The PDK used here is IHP SG13G2 with a modified .lib file: the timing, capacitance and power values were changed, while the .lef, .gds and wire RC files are unchanged. All results below are for the modified .lib, and differ from what the original PDK gives.

## src/rtl/tick_sched.sv

```systemverilog
// Shared 1 Hz countdown engine: round-robin arbitration among N_REQ requesters,
// counts the winner's duration down on tick_in and pulses done on expiry.
module tick_sched #(
  parameter int N_REQ = 4,
  parameter int DUR_W = 8
) (
  input  logic                   clk,
  input  logic                   rst,
  input  logic                   tick_in,
  input  logic [N_REQ-1:0]       req,
  input  logic [N_REQ*DUR_W-1:0] req_dur,
  output logic [N_REQ-1:0]       grant,
  output logic                   busy,
  output logic [N_REQ-1:0]       done,
  output logic [DUR_W-1:0]       remaining
);

  localparam int IW = (N_REQ > 1) ? $clog2(N_REQ) : 1;

  typedef enum logic [1:0] {IDLE, RUN, DONE} state_t;

  state_t                      state, state_nxt;
  logic [IW-1:0]               ptr, ptr_nxt, owner, owner_nxt, sel;
  logic                        found;
  logic [N_REQ-1:0]            grant_nxt, done_nxt;
  logic                        busy_nxt;
  logic [DUR_W-1:0]            rem_nxt;
  logic [N_REQ-1:0][DUR_W-1:0] dur;

  for (genvar g = 0; g < N_REQ; g++) begin : g_dur
    assign dur[g] = req_dur[g*DUR_W +: DUR_W];
  end

  function automatic logic [IW-1:0] inc(input logic [IW-1:0] i);
    return (int'(i) == N_REQ - 1) ? '0 : i + 1'b1;
  endfunction

  // Scan from the highest offset down so the requester closest to ptr wins.
  always_comb begin : arb
    int idx;
    idx   = 0;
    sel   = '0;
    found = 1'b0;
    for (int k = N_REQ - 1; k >= 0; k--) begin
      idx = int'(ptr) + k;
      if (idx >= N_REQ) idx = idx - N_REQ;
      if (req[idx]) begin
        sel   = IW'(idx);
        found = 1'b1;
      end
    end
  end

  always_comb begin
    state_nxt = state;
    owner_nxt = owner;
    ptr_nxt   = ptr;
    grant_nxt = '0;
    done_nxt  = '0;
    busy_nxt  = 1'b0;
    rem_nxt   = '0;
    unique case (state)
      IDLE: if (found) begin
        owner_nxt = sel;
        if (dur[sel] != '0) begin
          state_nxt = RUN;
          grant_nxt = N_REQ'(1) << sel;
          busy_nxt  = 1'b1;
          rem_nxt   = dur[sel];
        end else begin
          state_nxt = DONE;
          done_nxt  = N_REQ'(1) << sel;
          ptr_nxt   = inc(sel);
        end
      end
      RUN: begin
        // Abort is checked first so it beats a coincident final tick.
        if (!req[owner]) begin
          state_nxt = IDLE;
          ptr_nxt   = inc(owner);
        end else if (tick_in && remaining == DUR_W'(1)) begin
          state_nxt = DONE;
          done_nxt  = N_REQ'(1) << owner;
          ptr_nxt   = inc(owner);
        end else begin
          grant_nxt = grant;
          busy_nxt  = 1'b1;
          rem_nxt   = tick_in ? remaining - 1'b1 : remaining;
        end
      end
      DONE: state_nxt = IDLE;
      default: state_nxt = IDLE;
    endcase
  end

  always_ff @(posedge clk) begin
    if (rst) begin
      state     <= IDLE;
      ptr       <= '0;
      owner     <= '0;
      grant     <= '0;
      done      <= '0;
      busy      <= 1'b0;
      remaining <= '0;
    end else begin
      state     <= state_nxt;
      ptr       <= ptr_nxt;
      owner     <= owner_nxt;
      grant     <= grant_nxt;
      done      <= done_nxt;
      busy      <= busy_nxt;
      remaining <= rem_nxt;
    end
  end

endmodule
```

## config.mk

```make
export PLATFORM = ihp-sg13g2
export DESIGN_NAME = tick_sched
export DESIGN_NICKNAME = d
export VERILOG_FILES = /design/src/rtl/tick_sched.sv
export SDC_FILE = /design/constraint.sdc
export NUM_CORES = 1
export LEC_CHECK = 0
export BUFFER_PORTS_ARGS = -buffer_cell sg13g2_buf_2
export CAP_MARGIN = 25
export CORE_MARGIN = 25
export CORE_UTILIZATION = 50
export CTS_CLUSTER_DIAMETER = 60
export DETAILED_ROUTE_END_ITERATION = 8
export LIB_FILES = /design/modified/sg13g2_stdcell_typ_1p20V_25C.lib
export PLACE_DENSITY = 0.85
export RECOVER_POWER = 100
export SLEW_MARGIN = 20
export SYNTH_ARGS = -nofsm -noshare
export SYNTH_HDL_FRONTEND = slang
export SYNTH_SLANG_ARGS = --single-unit
```

## constraint.sdc

```tcl
create_clock -name clk -period 2 [get_ports clk]
set_input_delay 0.2 -clock clk [delete_from_list [all_inputs] [get_ports clk]]
set_output_delay 0.2 -clock clk [all_outputs]
set_load 0.03 [all_outputs]
```

## ihp-sg13g2_excerpts/config.mk

```make
# From ihp-sg13g2/config.mk (excerpt)
# A value set with ?= is a default, which the design's own settings replace.
export DONT_USE_CELLS += \
sg13g2_lgcp_1 \
sg13g2_sighold \
sg13g2_slgcp_1 \
sg13g2_dfrbp_2
export CORE_MARGIN ?= 17.5
export PLACE_DENSITY ?= 0.65
export MIN_ROUTING_LAYER    ?= Metal2
export MAX_ROUTING_LAYER    ?= Metal5
```

## ihp-sg13g2_excerpts/tech.lef

```lef
# From ihp-sg13g2/lef/sg13g2_tech.lef (excerpt)
LAYER Metal1
  TYPE ROUTING ;
  DIRECTION HORIZONTAL ;
  PITCH 0.42 ;
  WIDTH 0.16 ;
END Metal1
LAYER Metal2
  TYPE ROUTING ;
  DIRECTION VERTICAL ;
  PITCH 0.48 ;
  WIDTH 0.20 ;
END Metal2
LAYER Metal3
  TYPE ROUTING ;
  DIRECTION HORIZONTAL ;
  PITCH 0.42 ;
  WIDTH 0.20 ;
END Metal3
LAYER Metal4
  TYPE ROUTING ;
  DIRECTION VERTICAL ;
  PITCH 0.48 ;
  WIDTH 0.20 ;
END Metal4
LAYER Metal5
  TYPE ROUTING ;
  DIRECTION HORIZONTAL ;
  PITCH 0.42 ;
  WIDTH 0.20 ;
END Metal5
# From ihp-sg13g2/lef/sg13g2_stdcell.lef (excerpt)
SITE CoreSite
  CLASS CORE ;
  SIZE 0.48 BY 3.78 ;
END CoreSite
```

## ihp-sg13g2_excerpts/setRC.tcl

```tcl
# From ihp-sg13g2/setRC.tcl (excerpt)
# kohm/um and pF/um, for estimates until the routed wires are extracted.
set_layer_rc -layer Metal2 -resistance 2.53519E-03 -capacitance 1.69121E-04
set_layer_rc -layer Metal3 -resistance 1.54329E-03 -capacitance 1.82832E-04
set_layer_rc -layer Metal4 -resistance 6.31424E-04 -capacitance 1.66454E-04
set_layer_rc -layer Metal5 -resistance 6.84051E-04 -capacitance 8.57431E-05
set_wire_rc -signal -resistance 2.07259E-03 -capacitance 1.73072E-04
set_wire_rc -clock -resistance 2.48603E-03 -capacitance 1.44812E-04
```

## ihp-sg13g2_excerpts/modified/cells.lib

```liberty
/* modified .lib (not the original values) */
/* Excerpt of the modified library that the flow read. It holds, for a selection of cell families,
   the type with the most total area after synthesis. Some cells of the worst setup path after
   layout are included. Some of that path's arcs have their delay table, with only the index points
   near the path's slews and loads. Where several tables fit an arc's edges, the slowest sets its
   delay; tables that set no delay on this path are left out. The other tables are samples, cut to
   their first index points. Other cells, attributes and tables are omitted. */
/* /design/modified/sg13g2_stdcell_typ_1p20V_25C.lib (modified) */
library (sg13g2_stdcell_typ_1p20V_25C) {
  delay_model : table_lookup;
  capacitive_load_unit (1,pf);
  leakage_power_unit : "1pW";
  time_unit : "1ns";
  voltage_unit : "1V";
  nom_voltage : 1.2;
  power_lut_template (POWER_7x7ds1) {
    variable_1 : input_transition_time;
    variable_2 : total_output_net_capacitance;
  }
  lu_table_template (TIMING_DELAY_7x7ds1) {
    variable_1 : input_net_transition;
    variable_2 : total_output_net_capacitance;
  }
  power_lut_template (passive_POWER_7x1ds1) {
    variable_1 : input_transition_time;
  }
  cell (sg13g2_a21oi_1) {
    area : 9.072;
    cell_leakage_power : 123.635;
    pin (Y) {
      direction : "output";
      function : "!((A1*A2)+B1)";
    }
    pin (A1) {
      direction : "input";
      capacitance : 0.00274267;
      rise_capacitance : 0.00271719;
      fall_capacitance : 0.00276815;
    }
    pin (A2) {
      direction : "input";
      capacitance : 0.00277504;
      rise_capacitance : 0.0028172;
      fall_capacitance : 0.00273288;
    }
    pin (B1) {
      direction : "input";
      capacitance : 0.00261924;
      rise_capacitance : 0.00268341;
      fall_capacitance : 0.00255509;
    }
  }
  cell (sg13g2_a21oi_2) {
    area : 14.5152;
    pin (Y) {
      direction : "output";
      function : "!((A1*A2)+B1)";
      timing () {
        related_pin : "B1";
        timing_sense : negative_unate;
        timing_type : combinational;
        when : "(A1 * !A2)";
        cell_rise (TIMING_DELAY_7x7ds1) {
          index_1 ("0.0186, 0.0966");
          index_2 ("0.001, 0.0468, 0.078");
          values ( \
            "0.0289434, 0.127583, 0.192767", \
            "0.0475591, 0.152952, 0.218305" \
          );
        }
      }
    }
    pin (A1) {
      direction : "input";
      capacitance : 0.00528987;
      rise_capacitance : 0.00523988;
      fall_capacitance : 0.00533984;
    }
    pin (A2) {
      direction : "input";
      capacitance : 0.00553305;
      rise_capacitance : 0.00561594;
      fall_capacitance : 0.00545017;
    }
    pin (B1) {
      direction : "input";
      capacitance : 0.0051325;
      rise_capacitance : 0.0052613;
      fall_capacitance : 0.00500369;
    }
  }
  cell (sg13g2_and2_1) {
    area : 9.072;
    cell_leakage_power : 81.1899;
    pin (X) {
      direction : "output";
      function : "(A*B)";
      timing () {
        related_pin : "A";
        timing_sense : positive_unate;
        timing_type : combinational;
        cell_rise (TIMING_DELAY_7x7ds1) {
          index_1 ("0.0186, 0.0966, 0.174");
          index_2 ("0.001, 0.0234, 0.039");
          values ( \
            "0.0855238, 0.174256, 0.230633", \
            "0.127048, 0.217036, 0.273315", \
            "0.154298, 0.245352, 0.301922" \
          );
        }
      }
    }
    pin (A) {
      direction : "input";
      capacitance : 0.00261884;
      rise_capacitance : 0.0026207;
      fall_capacitance : 0.00261696;
    }
    pin (B) {
      direction : "input";
      capacitance : 0.0026122;
      rise_capacitance : 0.00266718;
      fall_capacitance : 0.00255722;
    }
  }
  cell (sg13g2_buf_1) {
    area : 7.2576;
    cell_leakage_power : 81.6346;
    pin (X) {
      direction : "output";
      function : "A";
    }
    pin (A) {
      direction : "input";
      capacitance : 0.00194652;
      rise_capacitance : 0.00197175;
      fall_capacitance : 0.00192128;
    }
  }
  cell (sg13g2_buf_2) {
    area : 9.072;
    pin (X) {
      direction : "output";
      function : "A";
      timing () {
        related_pin : "A";
        timing_sense : positive_unate;
        timing_type : combinational;
        cell_rise (TIMING_DELAY_7x7ds1) {
          index_1 ("0.0966, 0.174");
          index_2 ("0.0468, 0.078");
          values ( \
            "0.146603, 0.185512", \
            "0.169482, 0.20845" \
          );
        }
      }
    }
    pin (A) {
      direction : "input";
      capacitance : 0.00225256;
      rise_capacitance : 0.00229018;
      fall_capacitance : 0.00221495;
    }
  }
  cell (sg13g2_dfrbpq_1) {
    area : 48.9888;
    cell_leakage_power : 484.99;
    pin (Q) {
      direction : "output";
      function : "IQ";
      timing () {
        related_pin : "CLK";
        timing_sense : non_unate;
        timing_type : rising_edge;
        cell_fall (TIMING_DELAY_7x7ds1) {
          index_1 ("0.0186, 0.0966, 0.174");
          index_2 ("0.001, 0.0234");
          values ( \
            "0.191313, 0.259306", \
            "0.237949, 0.306098", \
            "0.269299, 0.337413" \
          );
        }
      }
    }
    pin (CLK) {
      direction : "input";
      capacitance : 0.00221574;
      rise_capacitance : 0.00237548;
      fall_capacitance : 0.00202938;
      internal_power () {
        rise_power (passive_POWER_7x1ds1) {
          index_1 ("0.0186, 0.0966, 0.174");
          values ( \
            "0.0101631, 0.00980766, 0.00983195" \
          );
        }
      }
    }
    pin (D) {
      direction : "input";
      capacitance : 0.0011357;
      rise_capacitance : 0.00112762;
      fall_capacitance : 0.00114378;
    }
    pin (RESET_B) {
      direction : "input";
      capacitance : 0.00406933;
      rise_capacitance : 0.00407727;
      fall_capacitance : 0.0040627;
    }
    ff (IQ,IQN) {
      clear : "RESET_B'";
      clocked_on : "CLK";
      next_state : "D";
    }
  }
  cell (sg13g2_inv_1) {
    area : 5.4432;
    cell_leakage_power : 69.9336;
    pin (Y) {
      direction : "output";
      function : "!(A)";
      timing () {
        related_pin : "A";
        timing_sense : negative_unate;
        timing_type : combinational;
        cell_rise (TIMING_DELAY_7x7ds1) {
          index_1 ("0.0186, 0.0966");
          index_2 ("0.001, 0.0234");
          values ( \
            "0.0141896, 0.0585789", \
            "0.027485, 0.0878915" \
          );
        }
      }
    }
    pin (A) {
      direction : "input";
      capacitance : 0.00209324;
      rise_capacitance : 0.00213102;
      fall_capacitance : 0.00205547;
    }
  }
  cell (sg13g2_mux2_1) {
    area : 18.144;
    pin (X) {
      direction : "output";
      function : "(!S*A0)+(S*A1)";
      timing () {
        related_pin : "S";
        timing_sense : negative_unate;
        timing_type : combinational;
        when : "(A0 * !A1)";
        cell_fall (TIMING_DELAY_7x7ds1) {
          index_1 ("0.174, 0.3294, 0.6408");
          index_2 ("0.001, 0.0234");
          values ( \
            "0.197131, 0.264336", \
            "0.228258, 0.295558", \
            "0.273785, 0.34111" \
          );
        }
      }
    }
    pin (A0) {
      direction : "input";
      capacitance : 0.00233566;
      rise_capacitance : 0.00237133;
      fall_capacitance : 0.00229999;
    }
    pin (A1) {
      direction : "input";
      capacitance : 0.00242307;
      rise_capacitance : 0.0024586;
      fall_capacitance : 0.00238755;
    }
    pin (S) {
      direction : "input";
      capacitance : 0.00424226;
      rise_capacitance : 0.00428114;
      fall_capacitance : 0.00420339;
    }
  }
  cell (sg13g2_mux4_1) {
    area : 38.1024;
    cell_leakage_power : 246.437;
    pin (X) {
      direction : "output";
      function : "(A0*(!S0*!S1))+(A1*(S0*!S1))+(A2*(!S0*S1))+(A3*(S0*S1))";
      internal_power () {
        related_pin : "S1";
        rise_power (POWER_7x7ds1) {
          index_1 ("0.0186, 0.0966");
          index_2 ("0.001, 0.0234, 0.039");
          values ( \
            "0.00743647, 0.00773567, 0.00778137", \
            "0.00772987, 0.00809227, 0.00811607" \
          );
        }
      }
    }
    pin (A0) {
      direction : "input";
      capacitance : 0.00233722;
      rise_capacitance : 0.00237374;
      fall_capacitance : 0.00230069;
    }
    pin (A1) {
      direction : "input";
      capacitance : 0.00231818;
      rise_capacitance : 0.00235246;
      fall_capacitance : 0.00228391;
    }
    pin (A2) {
      direction : "input";
      capacitance : 0.00233608;
      rise_capacitance : 0.00237115;
      fall_capacitance : 0.00230101;
    }
    pin (A3) {
      direction : "input";
      capacitance : 0.00238796;
      rise_capacitance : 0.00242205;
      fall_capacitance : 0.00235386;
    }
    pin (S0) {
      direction : "input";
      capacitance : 0.00692898;
      rise_capacitance : 0.00825775;
      fall_capacitance : 0.0056002;
    }
    pin (S1) {
      direction : "input";
      capacitance : 0.00421516;
      rise_capacitance : 0.00426157;
      fall_capacitance : 0.00416875;
    }
  }
  cell (sg13g2_nand2_1) {
    area : 7.2576;
    cell_leakage_power : 50.3723;
    pin (Y) {
      direction : "output";
      function : "!(A*B)";
      timing () {
        related_pin : "B";
        timing_sense : negative_unate;
        timing_type : combinational;
        cell_fall (TIMING_DELAY_7x7ds1) {
          index_1 ("0.0186, 0.0966, 0.174");
          index_2 ("0.001, 0.0234, 0.039");
          values ( \
            "0.0420731, 0.15381, 0.230231", \
            "0.0716333, 0.198072, 0.275434", \
            "0.0887654, 0.235631, 0.316802" \
          );
        }
      }
      internal_power () {
        related_pin : "B";
        rise_power (POWER_7x7ds1) {
          index_1 ("0.0186, 0.0966, 0.174");
          index_2 ("0.001, 0.0234, 0.039");
          values ( \
            "0.00118925, 0.0012792, 0.00126416", \
            "0.00109625, 0.00119621, 0.00119938", \
            "0.00116717, 0.00115861, 0.00118124" \
          );
        }
      }
    }
    pin (A) {
      direction : "input";
      capacitance : 0.00288593;
      rise_capacitance : 0.00292764;
      fall_capacitance : 0.00284422;
    }
    pin (B) {
      direction : "input";
      capacitance : 0.00297812;
      rise_capacitance : 0.00309603;
      fall_capacitance : 0.0028602;
    }
  }
  cell (sg13g2_nor2_1) {
    area : 7.2576;
    cell_leakage_power : 62.1926;
    pin (Y) {
      direction : "output";
      function : "!(A+B)";
    }
    pin (A) {
      direction : "input";
      capacitance : 0.00231092;
      rise_capacitance : 0.00228926;
      fall_capacitance : 0.00233258;
    }
    pin (B) {
      direction : "input";
      capacitance : 0.00221849;
      rise_capacitance : 0.00227451;
      fall_capacitance : 0.00216246;
    }
  }
  cell (sg13g2_nor4_2) {
    area : 21.7728;
    pin (Y) {
      direction : "output";
      function : "!(A+B+C+D)";
      timing () {
        related_pin : "A";
        timing_sense : negative_unate;
        timing_type : combinational;
        cell_rise (TIMING_DELAY_7x7ds1) {
          index_1 ("0.0186, 0.0966");
          index_2 ("0.001, 0.0468, 0.078");
          values ( \
            "0.0767308, 0.266419, 0.393641", \
            "0.0942954, 0.284363, 0.412042" \
          );
        }
      }
    }
    pin (A) {
      direction : "input";
      capacitance : 0.00437675;
      rise_capacitance : 0.00432619;
      fall_capacitance : 0.0044273;
    }
    pin (B) {
      direction : "input";
      capacitance : 0.00434504;
      rise_capacitance : 0.00433186;
      fall_capacitance : 0.00435822;
    }
    pin (C) {
      direction : "input";
      capacitance : 0.00431077;
      rise_capacitance : 0.00433211;
      fall_capacitance : 0.00428942;
    }
    pin (D) {
      direction : "input";
      capacitance : 0.00420582;
      rise_capacitance : 0.0043462;
      fall_capacitance : 0.00406544;
    }
  }
  cell (sg13g2_o21ai_1) {
    area : 9.072;
    cell_leakage_power : 132.972;
    pin (Y) {
      direction : "output";
      function : "!((A1+A2)*B1)";
      timing () {
        related_pin : "A1";
        timing_sense : negative_unate;
        timing_type : combinational;
        cell_rise (TIMING_DELAY_7x7ds1) {
          index_1 ("0.0186, 0.0966");
          index_2 ("0.001, 0.0234");
          values ( \
            "0.0768677, 0.257171", \
            "0.109651, 0.294437" \
          );
        }
      }
    }
    pin (A1) {
      direction : "input";
      capacitance : 0.0023938;
      rise_capacitance : 0.00245957;
      fall_capacitance : 0.00232803;
    }
    pin (A2) {
      direction : "input";
      capacitance : 0.00237183;
      rise_capacitance : 0.00250455;
      fall_capacitance : 0.0022391;
    }
    pin (B1) {
      direction : "input";
      capacitance : 0.00227884;
      rise_capacitance : 0.00234273;
      fall_capacitance : 0.00221494;
    }
  }
  cell (sg13g2_or2_1) {
    area : 9.072;
    cell_leakage_power : 101.108;
    pin (X) {
      direction : "output";
      function : "(A+B)";
      timing () {
        related_pin : "A";
        timing_sense : positive_unate;
        timing_type : combinational;
        cell_rise (TIMING_DELAY_7x7ds1) {
          index_1 ("0.0186, 0.0966");
          index_2 ("0.001, 0.0234, 0.039");
          values ( \
            "0.0546757, 0.118671, 0.160801", \
            "0.0907245, 0.155227, 0.197409" \
          );
        }
      }
    }
    pin (A) {
      direction : "input";
      capacitance : 0.00259219;
      rise_capacitance : 0.00258227;
      fall_capacitance : 0.0026021;
    }
    pin (B) {
      direction : "input";
      capacitance : 0.00241198;
      rise_capacitance : 0.00246641;
      fall_capacitance : 0.00235753;
    }
  }
  cell (sg13g2_tiehi) {
    area : 7.2576;
    cell_leakage_power : 62.1307;
    pin (L_HI) {
      direction : "output";
      function : "1";
    }
  }
  cell (sg13g2_xnor2_1) {
    area : 14.5152;
    cell_leakage_power : 210.348;
    pin (Y) {
      direction : "output";
      function : "!(A^B)";
      timing () {
        related_pin : "A";
        timing_sense : non_unate;
        timing_type : combinational;
        cell_rise (TIMING_DELAY_7x7ds1) {
          index_1 ("0.0186, 0.0966, 0.174");
          index_2 ("0.001, 0.0234, 0.039");
          values ( \
            "0.0500444, 0.171502, 0.254239", \
            "0.0753828, 0.201096, 0.284169", \
            "0.0911234, 0.226658, 0.310448" \
          );
        }
      }
    }
    pin (A) {
      direction : "input";
      capacitance : 0.00556557;
      rise_capacitance : 0.00559843;
      fall_capacitance : 0.00553271;
    }
    pin (B) {
      direction : "input";
      capacitance : 0.00503743;
      rise_capacitance : 0.00505851;
      fall_capacitance : 0.00501634;
    }
  }
}
```

Results with the modified .lib:
# Use of the excerpt's cells after synthesis
# synth_cells_by_type
cell,n,area_um2
dfrbpq_1,23,1126.7
mux4_1,9,342.9
nand2_1,20,145.2
nor2_1,20,145.2
a21oi_1,15,136.1
o21ai_1,11,99.8
mux2_1,4,72.6
inv_1,10,54.4
buf_1,6,43.5
nor4_2,2,43.5
a21oi_2,2,29.0
or2_1,3,27.2
and2_1,2,18.1
xnor2_1,1,14.5
buf_2,1,9.1
tiehi,1,7.3
types not in the excerpt (16),53,565.9
total,183,2881.0

# Cell delays on the worst setup path of the routed design
# With extracted wires. A load is pins plus wire; the timer also models wire resistance, so a delay can differ from the table's value at that load.
# layout_launch
kind,register to register
launch_clock_arrival_ns,0.1566
# layout_path_arcs
cell,pins,edges,input_wire_delay_ns,in_slew_ns,fanout,output_load_pF,cell_delay_ns,t_out_ns
dfrbpq_1,CLK to Q,rise to fall,0.0000,0.0334,4,0.0220,0.2634,0.4201
nand2_1,A to Y,fall to rise,0.0005,0.0930,1,0.0056,0.0722,0.4928
a221oi_1,B2 to Y,rise to fall,0.0001,0.0551,1,0.0062,0.0625,0.5553
a21oi_2,B1 to Y,fall to rise,0.0001,0.0595,7,0.0340,0.1122,0.6676
buf_2,A to X,rise to rise,0.0002,0.1180,8,0.0582,0.1666,0.8344
mux4_1,S0 to X,rise to fall,0.0007,0.1115,2,0.0120,0.2844,1.1195
nor4_2,A to Y,fall to rise,0.0001,0.0666,4,0.0150,0.1457,1.2653
nand2_1,B to Y,rise to fall,0.0001,0.1260,2,0.0054,0.1042,1.3696
o21ai_1,A1 to Y,fall to rise,0.0000,0.0716,2,0.0122,0.1904,1.5600
mux2_1,S to X,rise to fall,0.0002,0.1740,1,0.0038,0.2057,1.7658
# layout_capture
arrival_time_ns,1.7659
required_ns,2.0158
setup_slack_ns,0.2499

Results with the modified .lib:
==> flow_summary.html <==
<table>
<tr><th>Metric</th><th>Value</th></tr>
<tr><th colspan="2">Outcome</th></tr>
<tr><td>Run status</td><td>complete, no violations</td></tr>
<tr><th colspan="2">Synth</th></tr>
<tr><td>Share of synthesized area occupied by flip-flops and latches</td><td>39.1%</td></tr>
<tr><td>Number of different library cells in the post-synthesis netlist</td><td>32</td></tr>
<tr><td>Most common cell in the netlist</td><td>sg13g2_dfrbpq_1</td></tr>
<tr><td>Leading register cell type out of synthesis</td><td>sg13g2_dfrbpq_1</td></tr>
<tr><td>Mapped Cells</td><td>183</td></tr>
<tr><td>Top cells by area, synth</td><td>sg13g2_dfrbpq_1 (39%), sg13g2_mux4_1 (12%), sg13g2_nand2_1 (5.0%)</td></tr>
<tr><td>Netlist area before placement</td><td>2880 sq um</td></tr>
<tr><td>Flip-flop and latch count after synthesis</td><td>23</td></tr>
<tr><td>Avg Synthesized Cell Area</td><td>15.7 sq um</td></tr>
<tr><td>Area leader, netlist</td><td>sg13g2_dfrbpq_1</td></tr>
<tr><td>Yosys warning count</td><td>1</td></tr>
<tr><td>Top cells by count, synth</td><td>sg13g2_dfrbpq_1 (23), sg13g2_nand2_1 (20), sg13g2_nor2_1 (20)</td></tr>
<tr><td>Yosys top cell area share</td><td>39.1%</td></tr>
<tr><th colspan="2">Floorplan</th></tr>
<tr><td>Placeable core region</td><td>5410 sq um</td></tr>
<tr><td>Initial core utilization</td><td>53.2%</td></tr>
<tr><td>I/O pin count</td><td>56</td></tr>
<tr><td>Die H</td><td>126 um</td></tr>
<tr><td>Number of tap cells inserted</td><td>0</td></tr>
<tr><td>Count of standard-cell rows</td><td>19</td></tr>
<tr><td>Floorplan die area</td><td>15900 sq um</td></tr>
<tr><td>Die X</td><td>126 um</td></tr>
<tr><th colspan="2">Critical path</th></tr>
<tr><td>Kind of launch point of the worst setup path</td><td>flop</td></tr>
<tr><td>Required time of the critical path</td><td>2.02 ns</td></tr>
<tr><td>Kind of critical path</td><td>reg -&gt; reg</td></tr>
<tr><td>Max stage delay cell, worst path</td><td>sg13g2_mux4_1</td></tr>
<tr><td>Max stage delay on crit path</td><td>0.28 ns</td></tr>
<tr><td>Cell with the most instances on the worst path</td><td>sg13g2_nand2_1</td></tr>
<tr><td>Critical path cell sequence</td><td>nand2_1 &gt; a221oi_1 &gt; a21oi_2 &gt; buf_2 &gt; mux4_1 &gt; nor4_2 &gt; nand2_1 &gt; o21ai_1 &gt; mux2_1</td></tr>
<tr><td>Element type at the critical path end</td><td>flop</td></tr>
<tr><td>Critical Path Fanout Max</td><td>8</td></tr>
<tr><td>Arr. time, crit path</td><td>1.77 ns</td></tr>
<tr><th colspan="2">Timing</th></tr>
<tr><td>Remaining max-slew budget at the tightest pin</td><td>90.1%</td></tr>
<tr><td>Pins over their fanout limit</td><td>0</td></tr>
<tr><td>RSZ-0062 raised after global routing</td><td>no</td></tr>
<tr><td>Final slew viol count</td><td>0</td></tr>
<tr><td>Number of hold violations in the final report</td><td>0</td></tr>
<tr><td>Setup skew after layout</td><td>0.00217 ns</td></tr>
<tr><td>Setup violators final</td><td>0</td></tr>
<tr><td>Share of the clock period used by the worst path after layout</td><td>87.5%</td></tr>
<tr><td>Setup TNS</td><td>0 ns</td></tr>
<tr><td>Worst path setup slack after routing</td><td>0.250 ns</td></tr>
<tr><td>Actual transition at the worst max-transition pin</td><td>0.249 ns</td></tr>
<tr><td>Worst slack on hold paths</td><td>0.160 ns</td></tr>
<tr><td>FMAX</td><td>571 MHz</td></tr>
<tr><td>Min Clock Period, post-route</td><td>1.75 ns</td></tr>
<tr><th colspan="2">Place</th></tr>
<tr><td>Gpl congestion</td><td>0.598</td></tr>
<tr><td>Post-Place Setup Slack</td><td>0.241 ns</td></tr>
<tr><td>Count of buffers from port buffering</td><td>55</td></tr>
<tr><td>DP HPWL</td><td>5620 um</td></tr>
<tr><th colspan="2">Routing</th></tr>
<tr><td>Via total after detailed routing</td><td>1517</td></tr>
<tr><td>Number of nets still failing antenna checks after routing</td><td>0</td></tr>
<tr><td>Routed vias/inst</td><td>5.66</td></tr>
<tr><td>Wire length on Metal4</td><td>169 um</td></tr>
<tr><td>Final routed wirelength across all metal layers</td><td>6640 um</td></tr>
<tr><td>Detailed-route DRC error count</td><td>0</td></tr>
<tr><td>Total iterations of the first detailed-routing run</td><td>4</td></tr>
<tr><td>Metal2 wire length</td><td>3350 um</td></tr>
<tr><td>Average wire length per cell after detail routing</td><td>24.8 um</td></tr>
<tr><td>Detailed router's first-iteration violation count</td><td>107</td></tr>
<tr><td>Length of routed Metal3 wiring</td><td>3100 um</td></tr>
<tr><th colspan="2">Layout</th></tr>
<tr><td>Post-layout nets</td><td>308</td></tr>
<tr><td>Area growth, synth to finish</td><td>23.9%</td></tr>
<tr><td>Share of the core filled with cells</td><td>66.0%</td></tr>
<tr><td>Antenna cell count</td><td>0</td></tr>
<tr><td>Fraction of final layout cells sized beyond drive strength 1</td><td>18.3%</td></tr>
<tr><th colspan="2">Clocking</th></tr>
<tr><td>Hold buffer count at cts</td><td>0</td></tr>
<tr><td>Number of buffers on the longest clock path</td><td>2</td></tr>
<tr><td>TritonCTS clock tree</td><td>done</td></tr>
<tr><td>Post-CTS setup buffer count</td><td>0</td></tr>
<tr><td>Clock Latency Late Sink</td><td>0.16 ns</td></tr>
<tr><td># resized after CTS</td><td>0</td></tr>
<tr><td>Total number of H-tree levels</td><td>2</td></tr>
<tr><td>TritonCTS Buffers</td><td>5</td></tr>
<tr><td>CTS sink count</td><td>23</td></tr>
<tr><td>Clk pin slew, worst setup/hold paths</td><td>0.04 ns</td></tr>
<tr><td>CTS Root Cell</td><td>sg13g2_buf_4</td></tr>
<tr><th colspan="2">GRT</th></tr>
<tr><td>Wire length of the first global-routing pass</td><td>10400 um</td></tr>
<tr><td>Number of antenna violations at the first check in global routing</td><td>0</td></tr>
<tr><td>Global route overflow</td><td>0</td></tr>
<tr><td>Pin count of the biggest net entering global routing</td><td>9</td></tr>
<tr><td>Total Routing Usage GR</td><td>5.88%</td></tr>
<tr><td>Via count of the first global-routing pass</td><td>1647</td></tr>
<tr><th colspan="2">Power and ir drop</th></tr>
<tr><td>Static leakage power</td><td>126 nW</td></tr>
<tr><td>Peak supply drop</td><td>0.00215 V</td></tr>
<tr><td>Power density of the placed cells</td><td>340 nW/um^2</td></tr>
<tr><th colspan="2">Flow run</th></tr>
<tr><td>Max-Cap Viols</td><td>0</td></tr>
<tr><th colspan="2">Min path</th></tr>
<tr><td>Kind of path behind the tightest hold check</td><td>in -&gt; reg</td></tr>
</table>
-- stage by stage --
stage	power, mW	cells	cell area (sq um)
after floorplan	0.928	205	3040
after global placement	1.02	262	3520
after detailed placement	1.03	262	3520
after CTS	1.23	268	3610
after global routing	1.28	268	3570
final	1.21	268	3570
-- kinds of logic (layout without fill, tap and decap cells) --
kind of cell,after synthesis,count (layout),synth area share [%]
simple gates,86,86,26.3
compound gates,38,38,13.4
flops,23,23,39.1
buf+inv,20,83,5.54
mux,13,13,14.4
xor+xnor,2,2,1.01
other cells,1,23,0.252
-- worst paths after layout --
check	from	end	slack [ns]	cells past startpoint
setup reg to reg	ptr[1]$_SDFFE_PP0P_	ptr[0]$_SDFFE_PP0P_	0.25	9
hold / removal	rst	grant[0]$_SDFFE_PP0P_	0.16	2
setup / recovery	ptr[1]$_SDFFE_PP0P_	ptr[0]$_SDFFE_PP0P_	0.25	9
hold reg to reg	grant[0]$_SDFFE_PP0P_	grant[0]$_SDFFE_PP0P_	0.31	2
-- placed cells by master (no fill, tap or decap) --
master	Yosys	layout
sg13g2_buf_2	1	40
sg13g2_buf_1	6	28
sg13g2_dfrbpq_1	23	23
sg13g2_tiehi	1	23
sg13g2_nand2_1	20	21
sg13g2_nor2_1	20	20
sg13g2_a21oi_1	15	15
sg13g2_o21ai_1	11	11
sg13g2_inv_1	10	10
sg13g2_nand3_1	9	9
sg13g2_mux4_1	9	9
sg13g2_nor3_1	8	8
sg13g2_nor2b_1	7	7
sg13g2_nand2b_1	7	7
sg13g2_a22oi_1	6	6
sg13g2_buf_4	1	5
sg13g2_mux2_1	4	4
sg13g2_or2_1	3	3
sg13g2_a221oi_1	3	3
sg13g2_nand3b_1	3	3
sg13g2_a21oi_2	2	2
sg13g2_or3_1	2	2
sg13g2_nor4_2	2	2
sg13g2_and2_1	2	2
sg13g2_nor4_1	1	1
sg13g2_nand4_1	1	1
sg13g2_a21o_1	1	1
sg13g2_xor2_1	1	1
sg13g2_xnor2_1	1	1
-- sequential cells by signal (all words and copies together) (netlist names) --
name	cells
remaining	8
done	4
grant	4
owner	2
ptr	2
state	2
busy	1
-- critical path, delay by kind of cell, from the launching register on --
family / cells / cell delay [ns]
AND/OR/NAND/NOR: 3 / 0.32
flip-flops: 1 / 0.26
multiplexers: 2 / 0.49
buffers and inverters: 1 / 0.17
AO/OA/AOI/OAI: 3 / 0.36
-- metal layers --
metal,global-route usage [%],vias to the layer above,part of all wire [%]
Metal4,0,2,2.5
Metal2,14.0,653,50
Metal1,-,821,-
Metal3,9.96,41,47
Metal5,0,-,0.27
-- area by class of cell --
cell class	count	area (sq um)
fill	299	1840
multi-input combinational	139	1580
sequential	23	1130
timing repair buffer	67	557
tie	23	167
clock buffer	6	81.6
inverter	10	54.4
-- where the power goes --
part,internal [mW],switching [mW]
combinational,0.159,0.202
clock,0.107,0.0828
sequential,0.633,0.0283
Power figures use the tool's default switching activity.
